## src/rtl/cv32e40p_pkg.sv

```systemverilog
// Shared types for the cv32e40p fetch path.
package cv32e40p_pkg;

   typedef enum logic [1:0] {
      ALIGNED32,
      MISALIGNED32,
      MISALIGNED16,
      BRANCH_MISALIGNED
   } fetch_align_state_e;

endpackage

```

## src/rtl/cv32e40p_fetch_aligner.sv

```systemverilog
// Turns word-aligned fetch words into whole RV32IC instructions with their PC,
// splitting compressed pairs and stitching 32-bit instructions across words.
module cv32e40p_fetch_aligner
   import cv32e40p_pkg::*;
#(
   parameter bit PULP_XPULP = 1'b1
) (
   input  logic        clk,
   input  logic        rst_n,
   input  logic [31:0] boot_addr_i,
   input  logic        fetch_valid_i,
   input  logic [31:0] fetch_rdata_i,
   output logic        fetch_ready_o,
   output logic        instr_valid_o,
   input  logic        instr_ready_i,
   output logic [31:0] instr_aligned_o,
   output logic        instr_compressed_o,
   output logic [31:0] pc_o,
   input  logic        branch_i,
   input  logic [31:0] branch_addr_i,
   input  logic        hwlp_jump_i,
   input  logic [31:0] hwlp_target_i
);

   fetch_align_state_e state_q, state_d;
   logic [31:0]        pc_q, pc_d;
   logic [15:0]        hold_q, hold_d;
   logic               accept;
   logic               upper_is_32;
   logic               unused_boot_bit0;

   assign unused_boot_bit0 = boot_addr_i[0];

   assign upper_is_32 = (fetch_rdata_i[17:16] == 2'b11);
   assign accept      = instr_valid_o & instr_ready_i;

   always_comb begin
      state_d         = state_q;
      pc_d            = pc_q;
      hold_d          = hold_q;
      instr_valid_o   = 1'b0;
      fetch_ready_o   = 1'b0;
      instr_aligned_o = fetch_rdata_i;

      unique case (state_q)
         ALIGNED32: begin
            instr_valid_o = fetch_valid_i;
            fetch_ready_o = instr_ready_i;
            if (fetch_rdata_i[1:0] == 2'b11) begin
               instr_aligned_o = fetch_rdata_i;
               if (accept) pc_d = pc_q + 32'd4;
            end else begin
               instr_aligned_o = {16'h0, fetch_rdata_i[15:0]};
               if (accept) begin
                  pc_d    = pc_q + 32'd2;
                  hold_d  = fetch_rdata_i[31:16];
                  state_d = upper_is_32 ? MISALIGNED32 : MISALIGNED16;
               end
            end
         end
         MISALIGNED32: begin
            instr_valid_o   = fetch_valid_i;
            fetch_ready_o   = instr_ready_i;
            instr_aligned_o = {fetch_rdata_i[15:0], hold_q};
            if (accept) begin
               pc_d    = pc_q + 32'd4;
               hold_d  = fetch_rdata_i[31:16];
               state_d = upper_is_32 ? MISALIGNED32 : MISALIGNED16;
            end
         end
         MISALIGNED16: begin
            // Held halfword is complete on its own; no fetch word needed.
            instr_valid_o   = 1'b1;
            instr_aligned_o = {16'h0, hold_q};
            if (accept) begin
               pc_d    = pc_q + 32'd2;
               state_d = ALIGNED32;
            end
         end
         BRANCH_MISALIGNED: begin
            instr_aligned_o = {16'h0, fetch_rdata_i[31:16]};
            if (!upper_is_32) begin
               instr_valid_o = fetch_valid_i;
               fetch_ready_o = instr_ready_i;
               if (accept) begin
                  pc_d    = pc_q + 32'd2;
                  state_d = ALIGNED32;
               end
            end else begin
               // Upper half starts a 32-bit instruction: swallow the word silently.
               fetch_ready_o = 1'b1;
               if (fetch_valid_i) begin
                  hold_d  = fetch_rdata_i[31:16];
                  state_d = MISALIGNED32;
               end
            end
         end
         default: begin
            state_d = ALIGNED32;
         end
      endcase

      if (PULP_XPULP && hwlp_jump_i && accept && !branch_i) begin
         pc_d    = hwlp_target_i;
         state_d = hwlp_target_i[1] ? BRANCH_MISALIGNED : ALIGNED32;
      end

      if (branch_i) begin
         instr_valid_o = 1'b0;
         fetch_ready_o = 1'b0;
         pc_d          = branch_addr_i;
         state_d       = branch_addr_i[1] ? BRANCH_MISALIGNED : ALIGNED32;
      end

      if (!rst_n) begin
         instr_valid_o = fetch_valid_i;
         fetch_ready_o = 1'b0;
      end
   end

   always_ff @(posedge clk) begin
      if (!rst_n) begin
         state_q <= ALIGNED32;
         pc_q    <= {boot_addr_i[31:1], 1'b0};
         hold_q  <= 16'h0;
      end else begin
         state_q <= state_d;
         pc_q    <= pc_d;
         hold_q  <= hold_d;
      end
   end

   assign instr_compressed_o = (instr_aligned_o[1:0] != 2'b11);
   assign pc_o               = pc_q;

endmodule

```

## config.mk

```make
export PLATFORM = asap7
export DESIGN_NAME = cv32e40p_fetch_aligner
export DESIGN_NICKNAME = d
export VERILOG_FILES = /design/src/rtl/cv32e40p_pkg.sv /design/src/rtl/cv32e40p_fetch_aligner.sv
export SDC_FILE = /design/constraint.sdc
export NUM_CORES = 1
export LEC_CHECK = 0
export ABC_AREA = 1
export BUFFER_PORTS_ARGS = -buffer_cell BUFx3_ASAP7_75t_R
export CAP_MARGIN = 20
export CORE_ASPECT_RATIO = 0.7
export CORE_MARGIN = 1.2
export CORE_UTILIZATION = 25
export CORNER = BC
export DETAILED_ROUTE_END_ITERATION = 8
export GPL_TIMING_DRIVEN = 0
export PLACE_DENSITY = 0.57
export REMOVE_ABC_BUFFERS = 1
export SLEW_MARGIN = 5
export SYNTH_ARGS = -nofsm -noshare
export SYNTH_HDL_FRONTEND = slang
export SYNTH_SLANG_ARGS = --single-unit
```

## constraint.sdc

```tcl
# times in ps, capacitances in fF
create_clock -name clk -period 290 [get_ports clk]
set_input_delay 29 -clock clk [delete_from_list [all_inputs] [get_ports clk]]
set_output_delay 29 -clock clk [all_outputs]
set_load 10 [all_outputs]
```

### After elaboration in Yosys (flattened, before gate mapping)

Index checks and enable logic that the tools add are counted.

| word-level totals | value |
|---|---|
| input bits | 134 |
| word-level logic and storage cells | 62 |
| flip-flop bits (word level) | 50 |

| operators by class | value |
|---|---|
| reduce and logical (&&, ||, !) cells | 8 |
| eq/ne operators | 13 |
| muxes and demuxes | 34 |
| add/subtract/negate cells | 2 |
| bitwise operators | 1 |

Operator list:

| kind | count |
|---|---|
| 32-bit two-way mux | 8 |
| 32-bit case mux with 4 select lines | 2 |
| 16-bit two-way mux | 4 |
| 16-bit case mux with 3 select lines | 1 |
| 32-bit by 2-bit adder with 32-bit output (second input constant) | 1 |
| 32-bit by 3-bit adder with 32-bit output (second input constant) | 1 |
| 2-bit two-way mux | 10 |
| 5-bit inequality test (second input constant) | 2 |
| 2-bit == test (second input constant) | 4 |
| 2-bit inequality test (second input constant) | 4 |
| 4-bit inequality test (second input constant) | 2 |
| 2-bit case mux with 4 select lines | 1 |
| 1-bit two-way mux | 6 |
| 4-bit AND reduction | 1 |
| 1-bit case mux with 3 select lines | 1 |
| 3-bit nonzero test | 1 |
| 2-bit by 1-bit == test with 1-bit output (second input constant) | 1 |
| 1-bit logical AND | 2 |
| 2-bit zero test | 1 |
| 1-bit case mux with 2 select lines | 1 |
| 2-bit AND reduction | 1 |
| 2-bit OR reduction | 1 |
| 1-bit AND | 1 |
| 1-bit zero test | 1 |

### Longest topological paths before layout

Gate-level depths: netlist of run 1.

| depth | value |
|---|---|
| depth in word-level cells | 12 |
| mapped depth | 13 |
| mapped depth without buffers | 12 |

### Worst setup path before layout of run 1

Ideal clock, no wire load.

| timing | value |
|---|---|
| path type | register to register |
| start | reg pc_q[1] (netlist: pc_o[1]) |
| end | reg pc_q[15] (netlist: pc_o[15]) |
| setup slack | 47.9 ps |
| arrival | 231.0 ps |
| setup time | 11.2 ps |
| buffers on the path | 1 |
| required time | 278.8 ps |
| stages on the path, launching flop included | 12 |
| cells stage by stage | DFFHQNx1 BUFx2 INVx1 NAND2x1 NOR2x1 NAND2x1 XOR2x2 NOR2x1 OAI21x1 OAI21x1 NAND2x1 AOI21x1 |

| on the way | value |
|---|---|
| word-level cells in the longest chain between the ends | 7 |
| elaborated cells on any way between the ends | 10 |

RTL lines:

| what | line | source |
|---|---|---|
| start, declared | cv32e40p_fetch_aligner.sv:26 | `logic [31:0] pc_q, pc_d;` |
| start signal, assigned | cv32e40p_fetch_aligner.sv:124 | `pc_q <= {boot_addr_i[31:1], 1'b0};` |
| start signal, assigned | cv32e40p_fetch_aligner.sv:128 | `pc_q <= pc_d;` |
| 32-bit by 2-bit adder with 32-bit output or 32-bit by 3-bit adder with 32-bit output (tied branches) | n/a |  |
| 32-bit two-way mux, on equally long branches | n/a |  |
| 32-bit two-way mux, on equally long branches | cv32e40p_fetch_aligner.sv:82, cv32e40p_fetch_aligner.sv:49 |  |
| 32-bit case mux with 4 select lines (*) | cv32e40p_fetch_aligner.sv:45 | `unique case (state_q)` |
| 32-bit two-way mux (*) | cv32e40p_fetch_aligner.sv:103 | `if (PULP_XPULP && hwlp_jump_i && accept && !branch_i) begin` |
| 32-bit two-way mux (*) | cv32e40p_fetch_aligner.sv:108 | `if (branch_i) begin` |
| 32-bit two-way mux (*) | cv32e40p_fetch_aligner.sv:122 | `if (!rst_n) begin` |

Every way passes the cells marked *; elsewhere a longest branch is shown, timed or not. The select of a mux whose other input is x is not followed.
A chain may end at the register's enable or synchronous reset.

### Final worst setup path of run 1

| timing | value |
|---|---|
| start | in rst_n |
| end | reg hold_q[15] |

| on the way | value |
|---|---|
| word-level cells in the longest chain between the ends | 5 |

RTL lines:

| what | line | source |
|---|---|---|
| start, declared | cv32e40p_fetch_aligner.sv:9 | `input logic rst_n,` |
| 1-bit two-way mux | cv32e40p_fetch_aligner.sv:115 | `if (!rst_n) begin` |
| 1-bit AND | cv32e40p_fetch_aligner.sv:35 | `assign accept = instr_valid_o & instr_ready_i;` |
| 16-bit two-way mux (2 in a row) | n/a |  |
| 16-bit case mux with 3 select lines | n/a |  |
| end signal, assigned | cv32e40p_fetch_aligner.sv:129 | `hold_q <= hold_d;` |
| end, declared | cv32e40p_fetch_aligner.sv:27 | `logic [15:0] hold_q, hold_d;` |

Several ways; a longest one is shown, not always the timed one. The select of a mux whose other input is x is not followed.

==> results of run 1 <==
-- cell usage after synthesis (all sizes together) --
master / instances
NAND3: 9
INV: 98
XOR2: 9
BUF: 42
AND4: 7
AO21: 37
AOI211: 1
AOI22: 5
OR4: 1
OA21: 19
AO22: 17
AO32: 16
NOR2: 101
AND5: 1
OA211: 21
OAI21: 47
AO221: 1
AOI21: 61
DFFHQN: 50
NOR3: 6
AND2: 26
AOI221: 18
NAND2: 92
OAI22: 1
AND3: 21
OR3: 2
-- layout make-up --
type / instances / share of cell area
inverters: 98 / 0.0440
repair buffers: 281 / 0.234
repair inverters: 1 / 0.000849
flip-flops and latches: 50 / 0.142
well taps: 108 / 0.0306
multi-input cells: 521 / 0.543
clock buffers: 7 / 0.00637
-- logic make-up after synthesis --
logic type / after synthesis / synth area share
simple gates: 266 / 0.319
compound gates: 244 / 0.376
buf+inv: 140 / 0.0992
flops: 50 / 0.188
xor+xnor: 9 / 0.0186
-- flip-flops by register name, summed over array words and instances (netlist names) --
register,cells
hold_q,16
pc_o,32
state_q,2
-- repair_timing --
action / CTS / global route
endpoints found under the setup margin: 84 / 65
endpoints found under the hold margin: 40 / 0
gates cloned: 3 / 0
hold buffers: 63 / 0
setup buffers: 13 / 5
pin swaps: 3 / 1
gates resized for setup: 16 / 6
-- final timing paths --
path / start / slack (ps) / cells past startpoint / end
min reg2reg: pc_o[20] / 46 / 1 / pc_o[20]
min: boot_addr_i[6] / 3 / 4 / pc_o[6]
max reg2reg: state_q[1] / 17 / 7 / hold_q[15]
max: rst_n / -4 / 10 / hold_q[15]
-- worst max-delay path, stage by stage --
cell and delay [ps]:
BUFx5 21, INVx8 21, BUFx3 20, OAI21x1 10
AOI21x1 18, OAI21x1 18, BUFx4f 27, AO21x2 56
NAND2x1 19, OA211x2 22
-- routing by layer --
| layer | up-vias | global-route usage | wire (microns) |
|---|---|---|---|
| M3 | 413 | 0.134 | 1110 |
| M6 | 0 | 0 | 0 |
| M4 | 166 | 0.0251 | 212 |
| M1 | 2902 | - | - |
| M5 | 0 | 0.0348 | 183 |
| M2 | 4043 | 0.199 | 1210 |
| M7 | - | 0 | 0 |
-- per-stage QoR --
stage	setup slack, ps	instance area [sq um]	total power, mW	utilization
6_report	-4.04	103	1.19	0.337
5_1_grt	-0.175	103	1.24	0.337
4_1_cts	3.81	102	1.19	0.334
3_5_place_dp	-261	95.2	1.02	0.311
3_3_place_gp	-262	95.0	1.02	0.310
2_1_floorplan	-114	74.4	0.824	-
-- power groups by stage --
stage               Sequential [mW]  Clock, mW  Combinational (mW)
detailed placement            0.358          0               0.661
finish                        0.347      0.142               0.704
global route                  0.349      0.156               0.730
global placement              0.359          0               0.659
floorplan                     0.350          0               0.475
CTS                           0.346      0.147               0.701
-- cells in the final DEF, fill, tap and decap left out, types with 6 or more instances in the layout --
master    netlist  routed
AO22x1         17      17
XOR2x2          9       9
BUFx3           6     211
AND2x2         26      25
AND4x1          7       7
AO32x1         16      16
OA211x2        21      21
NOR2x1         98      95
BUFx2          33      65
NAND3x1         9       9
AOI221x1       18      18
NOR3x1          6       6
DFFHQNx1       50      48
AOI21x1        61      61
OAI21x1        47      48
OA21x2         19      19
NOR2x2          3       7
AND3x1         21      21
INVx1          93      90
NAND2x1        90      90
AO21x1         37      36
==> metrics.cfg, run 1 <==
[placed_design]
place_inst=975
hpwl_microns=2040
gp_congestion=0.572
port_buffers=199

[final_layout]
seq_area_sq_um=14.6
antenna_cells=0
fillers=1557
area_delta_synth_final_pct=32.6
layout.nets=1092
drive_gt1_frac=0.401
multi_input_area_sq_um=55.9
stdcell_count=1066

[global_routing]
grt_pass1_vias=7086
grt_max_degree=54
grt-ovfl-total=0
grt_pass1_wl_microns=3990
grt_usage=0.0797

[timing]
fin_crit_sh=1.01
slew_violations=0
fmax_mhz=3400
skew_ps=2.97
setup_tns_ps=-18.8
final-setup-viol-count=7
slew-limit-headroom=0.442
hold_violations=0
fin_ws_ps=-4.04
tightest_slew_ps=179
period_needed_ps=294
timing.hold.ws_ps=3.35

[power]
power_frac_seq=0.290
p_leak_nw=59.6
vdd_drop_max_uv=2320
power_frac_comb=0.590
p_int_uw=628
power_density_mw_per_mm2=11600
clkPwrFrac=0.119
p_switching_uw=565
swShare=0.474

[clock_network]
cts_tree=done
clk_latency_ps=47
clock_path_buffers=2
cts_buffers=5
cts_max_level=2
clock_sinks=50
path_clk_slew_ps=23
root_buffer=BUFx4

[floorplanning]
fp.dieArea_sq_um=403
core_sq_um=306
die_h_microns=17.2
floorplan.initialDensity=0.254
rows=54
io_pins=201
die-width_microns=23.5

[routing]
ant_nets=0
first_pass_iters=4
vias=7524
wirelength_microns=2720
viasPerCell=7.06
drt_iter0_markers=147
drc=0
wire_per_inst_microns=2.55

[outcome]
failed_checks=setup timing
status=finished with violations

[synthesis]
synthTopCellsByArea=DFFHQNx1, NOR2x1, NAND2x1
synth_top_area_cell=DFFHQNx1
syn_avg_cell_area_sq_um=0.110
synth_warnings=1
yosysTopAreaCellShare=0.188
ys_ff_latch=50
synth_area_sq_um=77.7
synthCells=709
synth_cell_type_count=34
yosysSeqAreaShare=0.188

[critical_path]
cp.required_ps=328
start_kind=primary input
crit_path_end_kind=flip-flop
crit_fanout=53
critPathKind=primary input to flip-flop
worst_ep_arrival_time_ps=332

[job]
max_cap_viol_count=0

[min_path]
hp-class=primary input to flip-flop

No activity file was read; power rests on OpenSTA's default activity.
==> run 2, diff against run 1 <==
--- a/config.mk
+++ b/config.mk
@@ -8,7 +8,7 @@
 export ABC_AREA = 1
 export BUFFER_PORTS_ARGS = -buffer_cell BUFx3_ASAP7_75t_R
 export CAP_MARGIN = 20
-export CORE_ASPECT_RATIO = 0.7
+export CORE_ASPECT_RATIO = 1.4
 export CORE_MARGIN = 1.2
 export CORE_UTILIZATION = 25
 export CORNER = BC
==> metrics.cfg, run 2 (synthesis results as in run 1) <==
[routing]
wire_per_inst_microns=2.39  ; -6.3%
drt_iter0_markers=66  ; -55%
ant_nets=0  ; unchanged
m3_wirelength_microns=1320  ; +20%
drc=0  ; unchanged
wl_m4_microns=306  ; +44%
wirelength_microns=2660  ; -2.2%
first_pass_iters=4  ; unchanged
viasPerCell=6.52  ; -7.7%
vias=7246  ; -3.7%
wl_m2_microns=933  ; -23%

[placed_design]
port_buffers=199  ; unchanged
hpwl_microns=2020  ; -1.1%
gp_congestion=0.552  ; -3.4%

[final_layout]
layout.nets=1095  ; +0.27%
antenna_cells=0  ; unchanged
seq_area_sq_um=14.6  ; unchanged
drive_gt1_frac=0.404  ; +0.00333
largest_register_ffs=32  ; unchanged
fillers=1620  ; +4.0%
postLayoutCoreUtil=0.343  ; +0.00625
mostFrequentLayoutCell=BUFx3
multi_input_area_sq_um=55.9  ; unchanged
area_delta_synth_final_pct=34.4
final_cell_mix=BUFx3, NOR2x1, NAND2x1, INVx1, BUFx2

[critical_path]
endpoint=instr_compressed_o
rrSetupSlack_ps=11  ; -6 ps
worst_ep_arrival_time_ps=254  ; -78 ps
cp.required_ps=261  ; -67 ps
crit_fanout=18  ; -66%
critPathKind=flip-flop to output pin
slowest_delay_ps=60  ; +5 ps
reg2reg_from=state_q[1]
worstPathCellList=BUFx6f > NOR2x2 > NOR2x2 > AO221x1 > NAND2x1 > BUFx3
path_common_cell=NOR2x2
crit_start=state_q[1]
rr_worst_depth=12  ; +5
r2r-end=pc_o[3]
start_kind=flip-flop
slowest_stage=DFFHQNx3
crit_path_end_kind=output pin

[timing]
tightest_slew_ps=139  ; -39.9 ps
slew_violations=0  ; unchanged
fin_crit_sh=0.975  ; -0.0387
slew-limit-headroom=0.566  ; +0.125
skew_ps=3.91  ; +0.937 ps
fmax_mhz=3540  ; +4.0%
period_needed_ps=283  ; -11.2 ps
hold_violations=0  ; unchanged
rsz0062_at_grt=false
final-setup-viol-count=0  ; -7
timing.hold.ws_ps=0.234  ; -3.12 ps

[floorplanning]
io_pins=201  ; unchanged
floorplan.initialDensity=0.255  ; +0.00129
core_sq_um=305  ; -0.50%
fp.dieArea_sq_um=402  ; about the same
die-width_microns=17.3  ; -26%
die_h_microns=23.3  ; +36%
rows=76  ; +41%

[power]
finalPower_mw=1.18  ; -0.67%
power_density_mw_per_mm2=11300  ; -2.0%
vdd_drop_max_uv=2710  ; +17%
p_leak_nw=59.7  ; +0.17%

[min_path]
hp-class=primary input to flip-flop

[global_routing]
grt-ovfl-total=0  ; unchanged
grt_usage=0.0771  ; -0.00259
grt_pass1_vias=7115  ; +0.41%
grt_max_degree=53  ; -1.9%
grt_pass1_wl_microns=3870  ; -3.0%

[clock_network]
clock_sinks=50  ; unchanged
cts_buffers=5  ; unchanged
path_clk_slew_ps=25  ; +2 ps
clk_latency_ps=47  ; about the same
clock_path_buffers=2  ; unchanged
cts_max_level=2  ; unchanged
root_buffer=BUFx4
cts_tree=done

[outcome]
status=finished clean

[job]
max_cap_viol_count=0  ; unchanged

## run 2: area by class of cell
cell class,instances,area share
multi-input cells,521,0.536
repair buffers,284,0.231
flip-flops and latches,50,0.140
repair inverters,1,0.000838
clock buffers,6,0.00600
well taps,152,0.0424
inverters,98,0.0438
## run 2: how the worst min path moves through the flow
stage,startpoint,end,depth (start not counted)
finish,branch_addr_i[28],pc_o[28],3
global route,fetch_rdata_i[18],hold_q[2],2
detailed placement,boot_addr_i[29],pc_o[29],3
floorplan,rst_n,pc_o[6],1
CTS,fetch_rdata_i[26],hold_q[10],2
global placement,boot_addr_i[29],pc_o[29],3
## run 2: per-stage QoR
step                      TNS, ps  cell area [sq um]  worst slack, ps  cells
after floorplan             -3673               74.4             -114    667
after global placement      -9892               96.3             -255   1018
after detailed placement    -9897               96.5             -256   1019
after CTS                       0                103            0.466   1094
after global routing            0                104            0.248   1112
final                           0                104             7.18   1112
## run 2: layer usage
| layer | track usage | share of wire |
|---|---|---|
| M4 | 0.0413 | 0.12 |
| M2 | 0.150 | 0.35 |
| M6 | 0 | 0 |
| M3 | 0.165 | 0.50 |
| M7 | 0 | 0 |
| M5 | 0.0180 | 0.035 |
## run 2: repair_timing
action                                 in CTS  in global routing
setup endpoints to repair                  83                 42
setup buffers                              12                  4
cloned                                      2                  1
pin swaps                                   3                  2
hold buffers                               55                 13
endpoints found under the hold margin      26                 13
gates resized for setup                    17                  6
## run 2: critical path: cells and delay by family (launching register included)
| family | cells | cell delay [ps] |
|---|---|---|
| AND/OR/NAND/NOR | 3 | 62 |
| flip-flops | 1 | 60 |
| buffers and inverters | 2 | 40 |
| AO/OA/AOI/OAI | 1 | 35 |
## run 2: where the power goes
group / switching (mW) / total, mW / internal [mW]
sequential: 0.0439 / 0.345 / 0.301
combinational: 0.427 / 0.699 / 0.272
clock: 0.0907 / 0.141 / 0.0503
total: 0.561 / 1.18 / 0.624
==> run 3, diff against run 2 <==
--- a/config.mk
+++ b/config.mk
@@ -12,9 +12,10 @@
 export CORE_MARGIN = 1.2
 export CORE_UTILIZATION = 25
 export CORNER = BC
+export CTS_BUF_LIST = BUFx8_ASAP7_75t_R
 export DETAILED_ROUTE_END_ITERATION = 8
 export GPL_TIMING_DRIVEN = 0
-export PLACE_DENSITY = 0.57
+export PLACE_DENSITY = 0.51
 export REMOVE_ABC_BUFFERS = 1
 export SLEW_MARGIN = 5
 export SYNTH_ARGS = -nofsm -noshare
==> metrics.cfg, run 3 (synthesis results as in run 1) <==
[clock_network]
cts_tree=done
clk_latency_ps=39  ; -8 ps
path_clk_slew_ps=15  ; -10 ps
clock_path_buffers=2  ; unchanged
cts_buffers=5  ; unchanged
clock_sinks=50  ; unchanged
root_buffer=BUFx8
cts_max_level=2  ; unchanged

[floorplanning]
floorplan.initialDensity=0.255  ; unchanged
fp.dieArea_sq_um=402  ; unchanged
die-width_microns=17.3  ; unchanged
die_h_microns=23.3  ; unchanged
rows=76  ; unchanged
core_sq_um=305  ; unchanged
io_pins=201  ; unchanged

[final_layout]
design_area_sq_um=101  ; -3.3%
drive_gt1_frac=0.367  ; -0.0368
final_cell_mix=BUFx3, NOR2x1, INVx1, NAND2x1, AOI21x1
largest_register_ffs=32  ; unchanged
mostFrequentLayoutCell=BUFx3
area_delta_synth_final_pct=30.0
layout.nets=1046  ; -4.5%
antenna_cells=0  ; unchanged
fillers=1609  ; -0.68%

[timing]
fin_ws_ps=9.40  ; +2.22 ps
hold_violations=0  ; unchanged
timing.hold.ws_ps=2.52  ; +2.28 ps
period_needed_ps=281  ; -2.22 ps
final-setup-viol-count=0  ; unchanged
slew-limit-headroom=0.599  ; +0.0323
setup_tns_ps=0  ; unchanged
fmax_mhz=3560  ; +0.79%
slew_violations=0  ; unchanged
rsz0062_at_grt=false
tightest_slew_ps=128  ; -10.3 ps
fin_crit_sh=0.968  ; -0.00765
skew_ps=1.79  ; -2.11 ps

[power]
vdd_drop_max_uv=3030  ; +12%
finalPower_mw=1.20  ; +1.4%
clkPwrFrac=0.147  ; +0.028
p_switching_uw=561  ; about the same
power_density_mw_per_mm2=11900  ; +4.8%
power_frac_comb=0.563  ; -0.027
swShare=0.467  ; -0.00652
p_leak_nw=57.6  ; -3.6%
p_int_uw=640  ; +2.6%
power_frac_seq=0.290  ; about the same

[critical_path]
crit_path_end_kind=output pin
crit_fanout=18  ; unchanged
start_kind=flip-flop
critPathKind=flip-flop to output pin
r2r-end=pc_o[2]
crit_start=state_q[1]
rr_worst_depth=9  ; -3
endpoint=instr_compressed_o
rrSetupSlack_ps=10  ; about the same
cp.required_ps=261  ; about the same
worst_ep_arrival_time_ps=252  ; -2 ps
reg2reg_from=state_q[1]

[global_routing]
grt-ovfl-total=0  ; unchanged
grt_pass1_wl_microns=3930  ; +1.7%
grt_max_degree=54  ; +1.9%
grt_usage=0.0797  ; +0.00258
grt_pass1_vias=6938  ; -2.5%

[placed_design]
hpwl_microns=2050  ; +1.4%
port_buffers=199  ; unchanged
placed_area_sq_um=96.5  ; about the same
gp_congestion=0.559  ; +1.2%
pre_cts_ws_ps=-259  ; -3.05 ps

[routing]
drt_iter0_markers=95  ; +44%
first_pass_iters=4  ; unchanged
ant_nets=0  ; unchanged
wire_per_inst_microns=2.53  ; +6.0%
viasPerCell=6.63  ; +1.7%
drc=0  ; unchanged
wl_m2_microns=942  ; +0.96%
vias=7053  ; -2.7%
wl_m4_microns=294  ; -3.9%
m3_wirelength_microns=1320  ; about the same
wirelength_microns=2690  ; +1.4%

[min_path]
hp-class=primary input to flip-flop

[job]
max_cap_viol_count=0  ; unchanged

[outcome]
status=finished clean

-- run 3: changes by cell type in the layout (fill, tap and decap cells not counted), moves of 2 or more --
cell | before | now
INVx1 | 89 | 91
BUFx8 | 0 | 5
NOR2x1 | 94 | 96
BUFx3 | 210 | 206
BUFx4 | 6 | 1
NOR2x2 | 8 | 6
BUFx2 | 68 | 22
-- run 3: per-stage QoR --
stage	util	std cells
after CTS	0.331	1062
after floorplan	-	667
after global routing	0.332	1064
after global placement	0.316	1018
final	0.332	1064
after detailed placement	0.317	1019
-- run 3: area by class of cell --
cell class	instances	area, sq um	share of cell area
clock buffers	5	0.875	0.00866
multi-input cells	522	55.9	0.553
well taps	152	4.43	0.0439
clock inverters	2	0.0875	0.000866
flip-flops and latches	50	14.6	0.145
repair buffers	234	20.5	0.203
inverters	98	4.55	0.0450
repair inverters	1	0.0875	0.000866
-- run 3: power groups by stage --
stage                     clock (mW)  combinational [mW]  sequential (mW)
after detailed placement           0               0.662            0.357
final                          0.177               0.676            0.349
after global placement             0               0.660            0.358
after global routing           0.188               0.703            0.352
after CTS                      0.180               0.680            0.349
after floorplan                    0               0.475            0.350
-- run 3: worst min path at each step --
stage,start,to,cells after the start
2_1_floorplan,rst_n,pc_o[6],1
3_3_place_gp,boot_addr_i[31],pc_o[31],3
3_5_place_dp,boot_addr_i[17],pc_o[17],3
4_1_cts,boot_addr_i[8],pc_o[8],3
5_1_grt,boot_addr_i[8],pc_o[8],3
6_report,boot_addr_i[8],pc_o[8],3
-- run 3: critical path, cell delays in order, from the launching register on --
cell      delay, ps
DFFHQNx3         68
NOR2x2           32
NOR2x2           33
AO221x1          35
NAND2x1          10
BUFx3            21
-- run 3: what timing repair did --
action                                  4_1_cts  5_1_grt
setup buffers                                11        1
hold buffers                                 22        0
endpoints found under the hold margin        22        0
gates resized for setup                      16        5
endpoints found under the setup margin       83       54
pin swaps                                     3        2
gates cloned                                  3        1
-- run 3: layer usage --
layer | global-route usage | share of wire
M2 | 0.154 | 0.35
M3 | 0.168 | 0.49
M4 | 0.0401 | 0.11
M5 | 0.0253 | 0.049
M6 | 0 | 0
M7 | 0 | 0
